### config.mk
export PLATFORM = asap7
export DESIGN_NAME = snn_event_controller
export DESIGN_NICKNAME = d
export VERILOG_FILES = /design/src/rtl/snn_pkg.sv /design/src/rtl/snn_event_controller.sv
export SDC_FILE = /design/constraint.sdc
export NUM_CORES = 1
export LEC_CHECK = 0
export ABC_AREA = 1
export ABC_CLOCK_PERIOD_IN_PS = 160
export CORE_AREA = 1 1 5.1 5.3
export CORNER = BC
export DETAILED_ROUTE_END_ITERATION = 7
export DIE_AREA = 0 0 6.1 6.3
export DONT_BUFFER_PORTS = 1
export PLACE_DENSITY = 0.57
export SYNTH_ARGS = -nofsm -noshare
export SYNTH_HDL_FRONTEND = slang
export SYNTH_SLANG_ARGS = --single-unit
export TNS_END_PERCENT = 20
### constraint.sdc
# times in ps, capacitances in fF
create_clock -name clock -period 160 [get_ports clock]
set_clock_uncertainty 20 [all_clocks]
set_input_delay 48 -clock clock [delete_from_list [all_inputs] [get_ports clock]]
set_output_delay 48 -clock clock [all_outputs]
set_load 0.5 [all_outputs]
### src/rtl/snn_pkg.sv
// Shared types and default sizing for the SNN SoC event path.
package snn_pkg;

    typedef enum logic [1:0] {
        IDLE  = 2'd0,
        WRITE = 2'd1,
        DONE  = 2'd2
    } ctrl_state_t;

    localparam int ADDR_W_DEF      = 4;
    localparam int NUM_WEIGHTS_DEF = 8;

endpackage

### src/rtl/snn_event_controller.sv
// Event sequencer: latches a spike source address and sweeps its weight row,
// one write-enable cycle per weight, then pulses done and returns to idle.
module snn_event_controller
    import snn_pkg::*;
#(
    parameter int ADDR_W      = ADDR_W_DEF,
    parameter int NUM_WEIGHTS = NUM_WEIGHTS_DEF
) (
    input  logic                          clock,
    input  logic                          reset,
    input  logic [ADDR_W-1:0]             event_addr,
    input  logic                          event_received,
    output logic                          event_ready,
    output logic                          weight_w_en,
    output logic [ADDR_W+$clog2(NUM_WEIGHTS)-1:0] weight_addr,
    output logic                          done
);

    localparam int CNT_W = $clog2(NUM_WEIGHTS);
    localparam logic [CNT_W-1:0] LAST_CNT = CNT_W'(NUM_WEIGHTS - 1);

    ctrl_state_t       state;
    ctrl_state_t       next_state;
    logic [CNT_W-1:0]  weight_cnt;
    logic [ADDR_W-1:0] addr_q;

    always_ff @(posedge clock) begin
        if (reset) begin
            state <= IDLE;
        end else begin
            state <= next_state;
        end
    end

    always_comb begin
        next_state = IDLE;
        case (state)
            IDLE:    next_state = event_received ? WRITE : IDLE;
            WRITE:   next_state = (weight_cnt == LAST_CNT) ? DONE : WRITE;
            DONE:    next_state = IDLE;
            default: next_state = IDLE;
        endcase
    end

    // Counter wraps to zero naturally on the last weight because NUM_WEIGHTS is a power of two.
    always_ff @(posedge clock) begin
        if (reset) begin
            weight_cnt <= '0;
            addr_q     <= '0;
        end else begin
            case (state)
                IDLE: begin
                    weight_cnt <= '0;
                    if (event_received) begin
                        addr_q <= event_addr;
                    end
                end
                WRITE:   weight_cnt <= weight_cnt + CNT_W'(1);
                default: weight_cnt <= '0;
            endcase
        end
    end

    always_comb begin
        event_ready = 1'b0;
        weight_w_en = 1'b0;
        done        = 1'b0;
        case (state)
            IDLE:    event_ready = 1'b1;
            WRITE:   weight_w_en = 1'b1;
            DONE:    done        = 1'b1;
            default: ;
        endcase
    end

    assign weight_addr = {addr_q, weight_cnt};

endmodule

==> metrics.yaml, run 1 <==
dominantRegCellSynth: "DFFHQNx1_ASAP7_75t_R"
floorplan.die_area_um2: 38.4
worstSkewPairLatency_ps: 29
drt-total-wl_um: 97
tritoncts: "done"
clkTransAtPathRegs_ps: 13
grt_pass1_vias: 421
number_of_warnings_printed_during_yosys_synthesis: 1
clock_tree.root_cell: "BUFx2_ASAP7_75t_R"
worstPathRequired_ps: 92
synth_top_area_cell: "DFFHQNx1_ASAP7_75t_R"
ys_top_cells_by_area: "DFFHQNx1_ASAP7_75t_R 43%, NOR2x1_ASAP7_75t_R 14%, OAI21x1_ASAP7_75t_R 9.5%"
timing.critical_path.buf_inv: 1
postSynthNetCount: 55
yosysSeqAreaShare: 0.429
core-area_um2: 16.4
violations: "setup timing"
synth_common_cells: "10 x NOR2x1_ASAP7_75t_R, 9 x DFFHQNx1_ASAP7_75t_R, 6 x NAND2x1_ASAP7_75t_R"
gr-total-overflow: 0
ant_nets: 0
place.gp.congestion: 0.496
avgSynthCellArea_um2: 0.128
area_delta_synth_final_pct: 27.4
synth_seq_cells: 9
critical_path.startpoint: "state[1]"
clock-sinks: 9
cpMaxStageDelayCell: "DFFHQNx2_ASAP7_75t_R"
final_layout_size_suffix_gt1_frac: 0.379
peakVddDrop_mv: 3.19
post_dp_cell_area_um2: 7.00
min_path_type: "primary input to flop"
cts_inserted_buffers: 3
layout_setup_ws_ps: -8.27
std_cell_rows: 15
worst-setup-path-type: "flop to output port"
groute.usage.overall: 0.0379
p_total_mw: 0.186
hold_slack_ps: 10.1
initialDrtViolationCount: 1
max_clock_freq_ghz: 5.94
synth_most_common_cell: "NOR2x1_ASAP7_75t_R"
critical_path_arrival_ps: 100
timing.final.max_slew_violations: 0
worst_slew_pin_slew_ps: 47.1
final_core_utilization: 0.476
via_count: 371
mappedNetlistArea_um2: 6.12
power.switching_mw: 0.0503
finalCritPeriodShare: 1.05
die_w_um: 6.10
initial_utilization: 0.373
rr_startpoint: "state[1]"
part_of_the_power_in_registers: 0.507
max-clock-path-buffers: 2
cell_type_group_with_the_largest_total_delay_on_the_critical_path: "flip-flops"
io-pin-count: 17
cell_count_after_synthesis: 48
final_tns_setup_ps: -19.3
net_switching_fraction_of_the_power: 0.271
worstPathCellList: "INVx3 -> AND2x2"
routed-wl-m3_um: 37
pwr-share-clk: 0.341
nNetsFinal: 66
synth_top_cell_area_share: 0.429
cp_launch_type: "flop"
wire_length_of_the_first_global_routing_pass_um: 170
synthDistinctLibCells: 14
die_height_um: 6.30
combPwrFrac: 0.152
worst-path-stages: 2
cts-htree-levels: 1
placed_cells: 78
remaining_design_rule_violation_count: 0
crit_fanout: 3
postLayoutCellArea_um2: 7.80
routed-wl-m4_um: 10
n_antenna_cell: 0
viasPerCell: 4.22
port_buffers: 0
finalCriticalPeriod_ps: 168
setup_violations: 3
internal-power_mw: 0.135
hold_viol: 0
max_slew_margin: 0.853
worst_setup_path_end_kind: "output port"
timing.hold.worst.start: "reset"
outcome: "finished with violations"
timing.max_cap.violations: 0
detail_route.wirelength.m2_um: 37
grt_max_degree: 9
fin_cells: 88
fraction_of_registers_with_async_set_reset: 0
pre_cts_slack_ps: 13.7
cellPowerDensity_nw_per_um2: 23800
grt_setup_unrepaired: "true"
max_stage_delay_ps: 47
dp.final_hpwl_um: 78.4
wl_per_cell_um: 1.10
leakage_nw: 4.30
reg2reg_depth: 4
min_delay_path_depth: 3
first_pass_iters: 3
-- layout make-up --
type / count / area, um2
inverter: 9 / 0.496
clock buffer: 4 / 0.292
multi-input combinational: 30 / 3.02
sequential: 9 / 2.65
tap: 30 / 0.875
fill: 97 / 8.60
timing repair buffer: 6 / 0.467
-- path summary, 6_finish.rpt --
kind                to  slack (ps)
max reg2reg  addr_q[1]          19
max               done          -8
min          addr_q[0]          10
min reg2reg  addr_q[0]          28
-- logic make-up (layout without fill, tap and decap cells) --
family	count (synthesis)	in the layout	share of synthesized area
compound gates	7	7	0.133
buf+inv	9	19	0.0786
flops	9	9	0.429
simple gates	23	23	0.360
-- worst reg2reg max path: cells and delay by family (launching register included) --
kind	cells	stage delay [ps]
AO/OA/AOI/OAI	1	13
flip-flops	1	47
buffers and inverters	1	20
AND/OR/NAND/NOR	2	34
-- cells in the final DEF (no fill, tap or decap), drive strengths merged --
cell	count
NAND2	6
OAI21	5
NOR2	11
INV	9
NAND3	1
AND2	2
DFFHQN	9
AOI21	2
BUF	10
AND4	2
AND3	1
-- power by group through the flow --
stage / Combinational, mW / Sequential (mW) / Clock [mW]
after global routing: 0.0299 / 0.0943 / 0.0677
final: 0.0281 / 0.0941 / 0.0634
after detailed placement: 0.0243 / 0.0969 / 0
after global placement: 0.0246 / 0.0969 / 0
after floorplan: 0.0222 / 0.0967 / 0
after CTS: 0.0287 / 0.0942 / 0.0648
-- flip-flops by register name (all words and copies together), names as in the netlist --
signal,count
weight_cnt,3
addr_q,4
state,2
-- what timing repair did --
| item | in CTS | in global routing |
|---|---|---|
| hold buffers | 4 | 0 |
| endpoints found under the setup margin | 3 | 4 |
| setup buffers | 2 | 0 |
| resized for setup | 2 | 1 |
| hold endpoints to repair | 4 | 0 |
| pin swaps | 1 | 0 |
-- routing by layer --
metal,vias to the layer above,global-route usage,share of wire
M7,-,0,0
M6,0,0,0
M5,0,0.0326,0.10
M4,14,0.0310,0.10
M3,21,0.0570,0.38
M2,169,0.0719,0.38
M1,167,-,-
(Power assumes the default switching activity.)
==> run 2: changes to the inputs <==
--- a/config.mk
+++ b/config.mk
@@ -5,14 +5,15 @@
 export SDC_FILE = /design/constraint.sdc
 export NUM_CORES = 1
 export LEC_CHECK = 0
-export ABC_AREA = 1
 export ABC_CLOCK_PERIOD_IN_PS = 160
 export CORE_AREA = 1 1 5.1 5.3
 export CORNER = BC
 export DETAILED_ROUTE_END_ITERATION = 7
 export DIE_AREA = 0 0 6.1 6.3
 export DONT_BUFFER_PORTS = 1
-export PLACE_DENSITY = 0.57
+export GPL_TIMING_DRIVEN = 0
+export MAX_ROUTING_LAYER = M5
+export PLACE_DENSITY = 0.53
 export SYNTH_ARGS = -nofsm -noshare
 export SYNTH_HDL_FRONTEND = slang
 export SYNTH_SLANG_ARGS = --single-unit
==> metrics.yaml, run 2 <==
die_w_um: 6.10  # unchanged
layout_setup_ws_ps: -8.18  # +0.0883 ps
yosysSeqAreaShare: 0.471  # +0.0426
n_antenna_cell: 0  # unchanged
timing.max_cap.violations: 0  # unchanged
multi_input_comb_area_um2: 2.46  # -18%
floorplan.die_area_um2: 38.4  # unchanged
initialDrtViolationCount: 0  # -1
grt_pass1_vias: 350  # -17%
cts_inserted_buffers: 3  # unchanged
timing.final.max_slew_violations: 0  # unchanged
cts-htree-levels: 1  # unchanged
hold_viol: 0  # unchanged
setup_violations: 3  # unchanged
violations: "setup timing"
synth_most_common_cell: "DFFHQNx1_ASAP7_75t_R"
worstPathRequired_ps: 92  # about the same
placed_cells: 70  # -10%
worstSkewPairLatency_ps: 28  # about the same
wl_per_cell_um: 1.21  # +9.6%
postSynthNetCount: 47  # -15%
hold_slack_ps: 12.7  # +2.60 ps
synth_common_cells: "9 x DFFHQNx1_ASAP7_75t_R, 8 x OA21x2_ASAP7_75t_R, 7 x INVx1_ASAP7_75t_R"
drt-total-wl_um: 93  # -4.1%
fraction_of_registers_with_async_set_reset: 0  # unchanged
top_regs: "addr_q x4, weight_cnt x3, state x2"
dominantRegCellSynth: "DFFHQNx1_ASAP7_75t_R"
dp.final_hpwl_um: 76  # -3.1%
cell_type_group_with_the_largest_total_delay_on_the_critical_path: "flip-flops"
io-pin-count: 17  # unchanged
synth_top_cell_area_share: 0.471  # +0.0426
crit_fanout: 3  # unchanged
leakage_nw: 4.20  # -2.3%
finalCriticalPeriod_ps: 168  # -0.0883 ps
cts_hold_buf: 0  # -4
worstPathCellList: "INVx4 -> AND2x4"
clkTransAtPathRegs_ps: 13  # about the same
max_slew_margin: 0.899  # +0.0463
cell_count_after_synthesis: 40  # -17%
max_flop_register: "addr_q"
clock_tree.root_cell: "BUFx2_ASAP7_75t_R"
layout_commonest_cell: "OA21x2_ASAP7_75t_R"
std_cell_rows: 15  # unchanged
timing.critical_path.buf_inv: 1  # unchanged
area_delta_synth_final_pct: 27.5  # about the same
routed-wl-m4_um: 9  # -10%
peakVddDrop_mv: 5.50  # +72%
ant_nets: 0  # unchanged
cpMaxStageDelayCell: "DFFHQNx2_ASAP7_75t_R"
via_count: 349  # -5.9%
routed-wl-m3_um: 39  # +5.4%
finalCritPeriodShare: 1.05  # about the same
reg2reg_slack_ps: 10  # -10 ps
worst_setup_path_end_kind: "output port"
outcome: "finished with violations"
cellPowerDensity_nw_per_um2: 26900  # +13%
max_stage_delay_ps: 49  # about the same
worst-setup-path-type: "flop to output port"
detail_route.wirelength.m2_um: 33  # -11%
die_height_um: 6.30  # unchanged
avgSynthCellArea_um2: 0.139  # +9.1%
fin_cells: 77  # -13%
viasPerCell: 4.53  # +7.5%
gr-total-overflow: 0  # unchanged
remaining_design_rule_violation_count: 0  # unchanged
place.gp.congestion: 0.523  # +5.4%
fill_cells: 90  # -7.2%
synth_seq_cells: 9  # unchanged
initial_utilization: 0.340  # -0.0338
wire_length_of_the_first_global_routing_pass_um: 147  # -14%
ys_top_cells_by_area: "DFFHQNx1_ASAP7_75t_R 47%, OA21x2_ASAP7_75t_R 15%, AND2x2_ASAP7_75t_R 6.3%"
core-area_um2: 16.4  # unchanged
pre_cts_slack_ps: 6.88  # -6.86 ps
min_path_type: "primary input to flop"
register_cell_area_after_layout_um2: 2.65  # unchanged
groute.usage.overall: 0.0438  # +0.00588
tritoncts: "done"
max-clock-path-buffers: 2  # unchanged
port_buffers: 0  # unchanged
mappedNetlistArea_um2: 5.57  # -9.0%
worst_slew_pin_slew_ps: 32.3  # -14.8 ps
nNetsFinal: 55  # -17%
first_pass_iters: 1  # -2
max_clock_freq_ghz: 5.95  # about the same
critical_path_arrival_ps: 100  # about the same
final_layout_size_suffix_gt1_frac: 0.617  # +0.238
clock-sinks: 9  # unchanged
largest_register_ff_count: 4  # unchanged
grt_setup_unrepaired: "true"
grt_max_degree: 7  # -2
number_of_warnings_printed_during_yosys_synthesis: 1  # unchanged
synth_top_area_cell: "DFFHQNx1_ASAP7_75t_R"
cp_launch_type: "flop"
synthDistinctLibCells: 15  # +1
p_total_mw: 0.191  # +2.7%
most_used_cells_in_the_layout_excluding_fill_and_tap_cells: "8 x OA21x2_ASAP7_75t_R, 7 x DFFHQNx1_ASAP7_75t_R, 6 x INVx1_ASAP7_75t_R, 4 x BUFx2_ASAP7_75t_R"
==> run 2: changes by cell type after synthesis, moves of 2 or more <==
cell | previous run | this run
AND2x2_ASAP7_75t_R | 2 | 4
AOI21x1_ASAP7_75t_R | 2 | 0
INVx1_ASAP7_75t_R | 5 | 7
INVx3_ASAP7_75t_R | 2 | 0
INVx4_ASAP7_75t_R | 0 | 2
NAND2x1_ASAP7_75t_R | 6 | 0
NOR2x1_ASAP7_75t_R | 10 | 1
OA21x2_ASAP7_75t_R | 0 | 8
OAI21x1_ASAP7_75t_R | 5 | 0
==> run 2: worst paths after layout <==
path,to,cells past startpoint,start
worst max register to register,addr_q[0],4,state[1]
worst min register to register,addr_q[0],2,addr_q[0]
worst min-delay path,addr_q[3],2,event_addr[3]
worst max-delay path,weight_w_en,2,state[0]
==> run 2: cell families after synthesis <==
kind of cell / Yosys count / synth area share
simple gates: 10 / 0.220
compound gates: 10 / 0.183
xor+xnor: 1 / 0.0288
buf+inv: 10 / 0.0969
flops: 9 / 0.471
==> run 2: layout make-up <==
cell class                 instances  area share
timing repair buffer               3      0.0370
tap                               30       0.123
inverter                          10      0.0780
clock buffer                       4      0.0411
multi-input combinational         21       0.347
sequential                         9       0.374
==> run 2: what timing repair did <==
action | CTS | global route
setup buffers | 3 | 0
resized for setup | 3 | 1
pin swaps | 0 | 0
setup endpoints to repair | 3 | 4
==> run 2: stage by stage <==
step	util	setup TNS [ps]	cell area, um2
4_1_cts	0.432	-16.5	7.09
5_1_grt	0.433	-25.7	7.10
3_5_place_dp	0.393	0	6.44
6_report	0.433	-16.7	7.10
3_3_place_gp	0.393	0	6.44
2_1_floorplan	-	0	5.57
==> run 2: metal layers <==
metal / up-vias / share of wire / global-route usage
M1: 140 / - / -
M2: 171 / 0.35 / 0.0512
M3: 22 / 0.42 / 0.0602
M4: 16 / 0.097 / 0.0218
M5: 0 / 0.12 / 0.0348
M6: 0 / 0 / -
M7: - / 0 / -
==> run 2: report_power, final <==
| part | internal [mW] | total, mW | switching [mW] | leakage [nW] |
|---|---|---|---|---|
| logic | 0.0180 | 0.0318 | 0.0138 | 2.48 |
| registers | 0.0929 | 0.0967 | 0.00383 | 1.54 |
| clock network | 0.0330 | 0.0622 | 0.0292 | 0.174 |
| total | 0.144 | 0.191 | 0.0468 | 4.20 |
==> run 3: changes to the inputs <==
==> constraint.sdc (replaced) <==
# times in ps, capacitances in fF
create_clock -name clock -period 160 [get_ports clock]
set_clock_uncertainty 20 [all_clocks]
set_input_delay 48 -clock clock [delete_from_list [all_inputs] [get_ports clock]]
set_output_delay 48 -clock clock [all_outputs]
set_load 2 [all_outputs]
==> metrics.yaml, run 3 (synthesized netlist as in run 2, its figures left out) <==
remaining_design_rule_violation_count: 0  # unchanged
wl_per_cell_um: 1.21  # unchanged
max_slew_margin: 0.899  # about the same
max-clock-path-buffers: 2  # unchanged
worst_setup_path_end_kind: "output port"
clock-sinks: 9  # unchanged
layout_commonest_cell: "OA21x2_ASAP7_75t_R"
grt_setup_unrepaired: "true"
cts_hold_buf: 0  # unchanged
rr_startpoint: "state[1]"
gr-total-overflow: 0  # unchanged
largest_register_ff_count: 4  # unchanged
setup_violations: 3  # unchanged
power.switching_mw: 0.0503  # +7.5%
drt-total-wl_um: 93  # unchanged
part_of_the_power_in_registers: 0.497  # -0.010
ant_nets: 0  # unchanged
io-pin-count: 17  # unchanged
tritoncts: "done"
wire_length_of_the_first_global_routing_pass_um: 147  # unchanged
grt_pass1_vias: 342  # -2.3%
finalCriticalPeriod_ps: 171  # +2.60 ps
top_regs: "addr_q x4, weight_cnt x3, state x2"
initialDrtViolationCount: 0  # unchanged
critical_path.startpoint: "state[0]"
clock_tree.root_cell: "BUFx2_ASAP7_75t_R"
grt_max_degree: 7  # unchanged
global_route.usage.m2: 0.0502  # -0.00102
viasPerCell: 4.57  # +0.86%
cp_launch_type: "flop"
n_antenna_cell: 0  # unchanged
cts-htree-levels: 1  # unchanged
die_height_um: 6.30  # unchanged
worstPathRequired_ps: 92  # about the same
cellPowerDensity_nw_per_um2: 27200  # +1.2%
via_count: 352  # +0.86%
finalCritPeriodShare: 1.07  # +0.0162
final_layout_size_suffix_gt1_frac: 0.638  # +0.0213
grt_m4_usage: 0.0229  # +0.00115
area_delta_synth_final_pct: 28.8
initial_utilization: 0.340  # unchanged
nNetsFinal: 55  # unchanged
core-area_um2: 16.4  # unchanged
reg2reg_depth: 4  # unchanged
min_delay_path_depth: 2  # unchanged
outcome: "finished with violations"
reg2reg_slack_ps: 9  # about the same
max_clock_freq_ghz: 5.86  # -1.5%
std_cell_rows: 15  # unchanged
postLayoutCellArea_um2: 7.17  # +1.0%
global_route.peak_usage_layer: "M3"
grt_util_m3: 0.0610  # +0.000814
groute.usage.overall: 0.0440  # +0.000250
die_w_um: 6.10  # unchanged
hold_viol: 0  # unchanged
timing.hold.worst.start: "event_addr[3]"
timing.final.max_slew_violations: 0  # unchanged
min_path_type: "primary input to flop"
net_switching_fraction_of_the_power: 0.258  # +0.0125
leakage_nw: 4.33  # +3.1%
layout_setup_ws_ps: -10.8  # -2.60 ps
crit_fanout: 3  # unchanged
floorplan.die_area_um2: 38.4  # unchanged
worstSkewPairLatency_ps: 28  # about the same
place.gp.congestion: 0.523  # unchanged
port_buffers: 0  # unchanged
max_flop_register: "addr_q"
peakVddDrop_mv: 5.57  # +1.3%
worst-setup-path-type: "flop to output port"
first_pass_iters: 1  # unchanged
combPwrFrac: 0.185  # +0.018
post_dp_cell_area_um2: 6.44  # unchanged
clkTransAtPathRegs_ps: 13  # about the same
worst_slew_pin_slew_ps: 32.4  # +0.0876 ps
pre_cts_slack_ps: 6.86  # -0.0188 ps
most_used_cells_in_the_layout_excluding_fill_and_tap_cells: "8 x OA21x2_ASAP7_75t_R, 7 x DFFHQNx1_ASAP7_75t_R, 5 x INVx1_ASAP7_75t_R, 4 x BUFx2_ASAP7_75t_R"
dp.final_hpwl_um: 76  # unchanged
violations: "setup timing"
pwr-share-clk: 0.317  # -0.009
timing.max_cap.violations: 0  # unchanged
critical_path_arrival_ps: 103  # +3 ps
cts_inserted_buffers: 3  # unchanged
internal-power_mw: 0.145  # +0.57%
==> run 3: power by group through the flow <==
stage	logic [mW]	clock network, mW	registers [mW]
3_5_place_dp	0.0306	0	0.0997
2_1_floorplan	0.0283	0	0.0994
4_1_cts	0.0366	0.0624	0.0969
6_report	0.0362	0.0619	0.0970
5_1_grt	0.0380	0.0653	0.0971
3_3_place_gp	0.0301	0	0.0996
==> run 3: layout make-up <==
type | count | area (um2)
Inverter | 10 | 0.569
Multi-Input combinational cell | 21 | 2.52
Fill cell | 91 | 9.23
Sequential cell | 9 | 2.65
Clock buffer | 4 | 0.292
Tap cell | 30 | 0.875
Timing Repair Buffer | 3 | 0.262
==> run 3: metal layers <==
metal | up-vias | wire length, um
M6 | 0 | 0
M2 | 174 | 32
M4 | 16 | 9
M3 | 22 | 38
M1 | 140 | -
M7 | - | 0
M5 | 0 | 11
==> run 3: per-stage QoR <==
stage               setup TNS, ps  power [mW]  hold WS, ps  std cells   util
finish                      -25.3       0.195         12.9         77  0.437
global route                -35.5       0.200         11.7         77  0.437
CTS                         -25.5       0.196         12.8         77  0.436
detailed placement              0       0.130         29.8         70  0.393
global placement                0       0.130         28.2         70  0.393
floorplan                       0       0.128         27.0         40      -
==> run 3: final timing paths <==
check | end
min | addr_q[3]
max | weight_w_en
min reg2reg | addr_q[0]
max reg2reg | addr_q[0]
==> run 3: worst max-delay path, stage by stage (launching register included) <==
cell and delay, ps:
DFFHQNx2_ASAP7_75t_R 50, INVx4_ASAP7_75t_R 9, AND2x4_ASAP7_75t_R 15
==> run 3: what timing repair did <==
action,CTS,global route
pin swaps,1,0
setup endpoints to repair,4,5
setup buffers,3,0
resized for setup,5,1
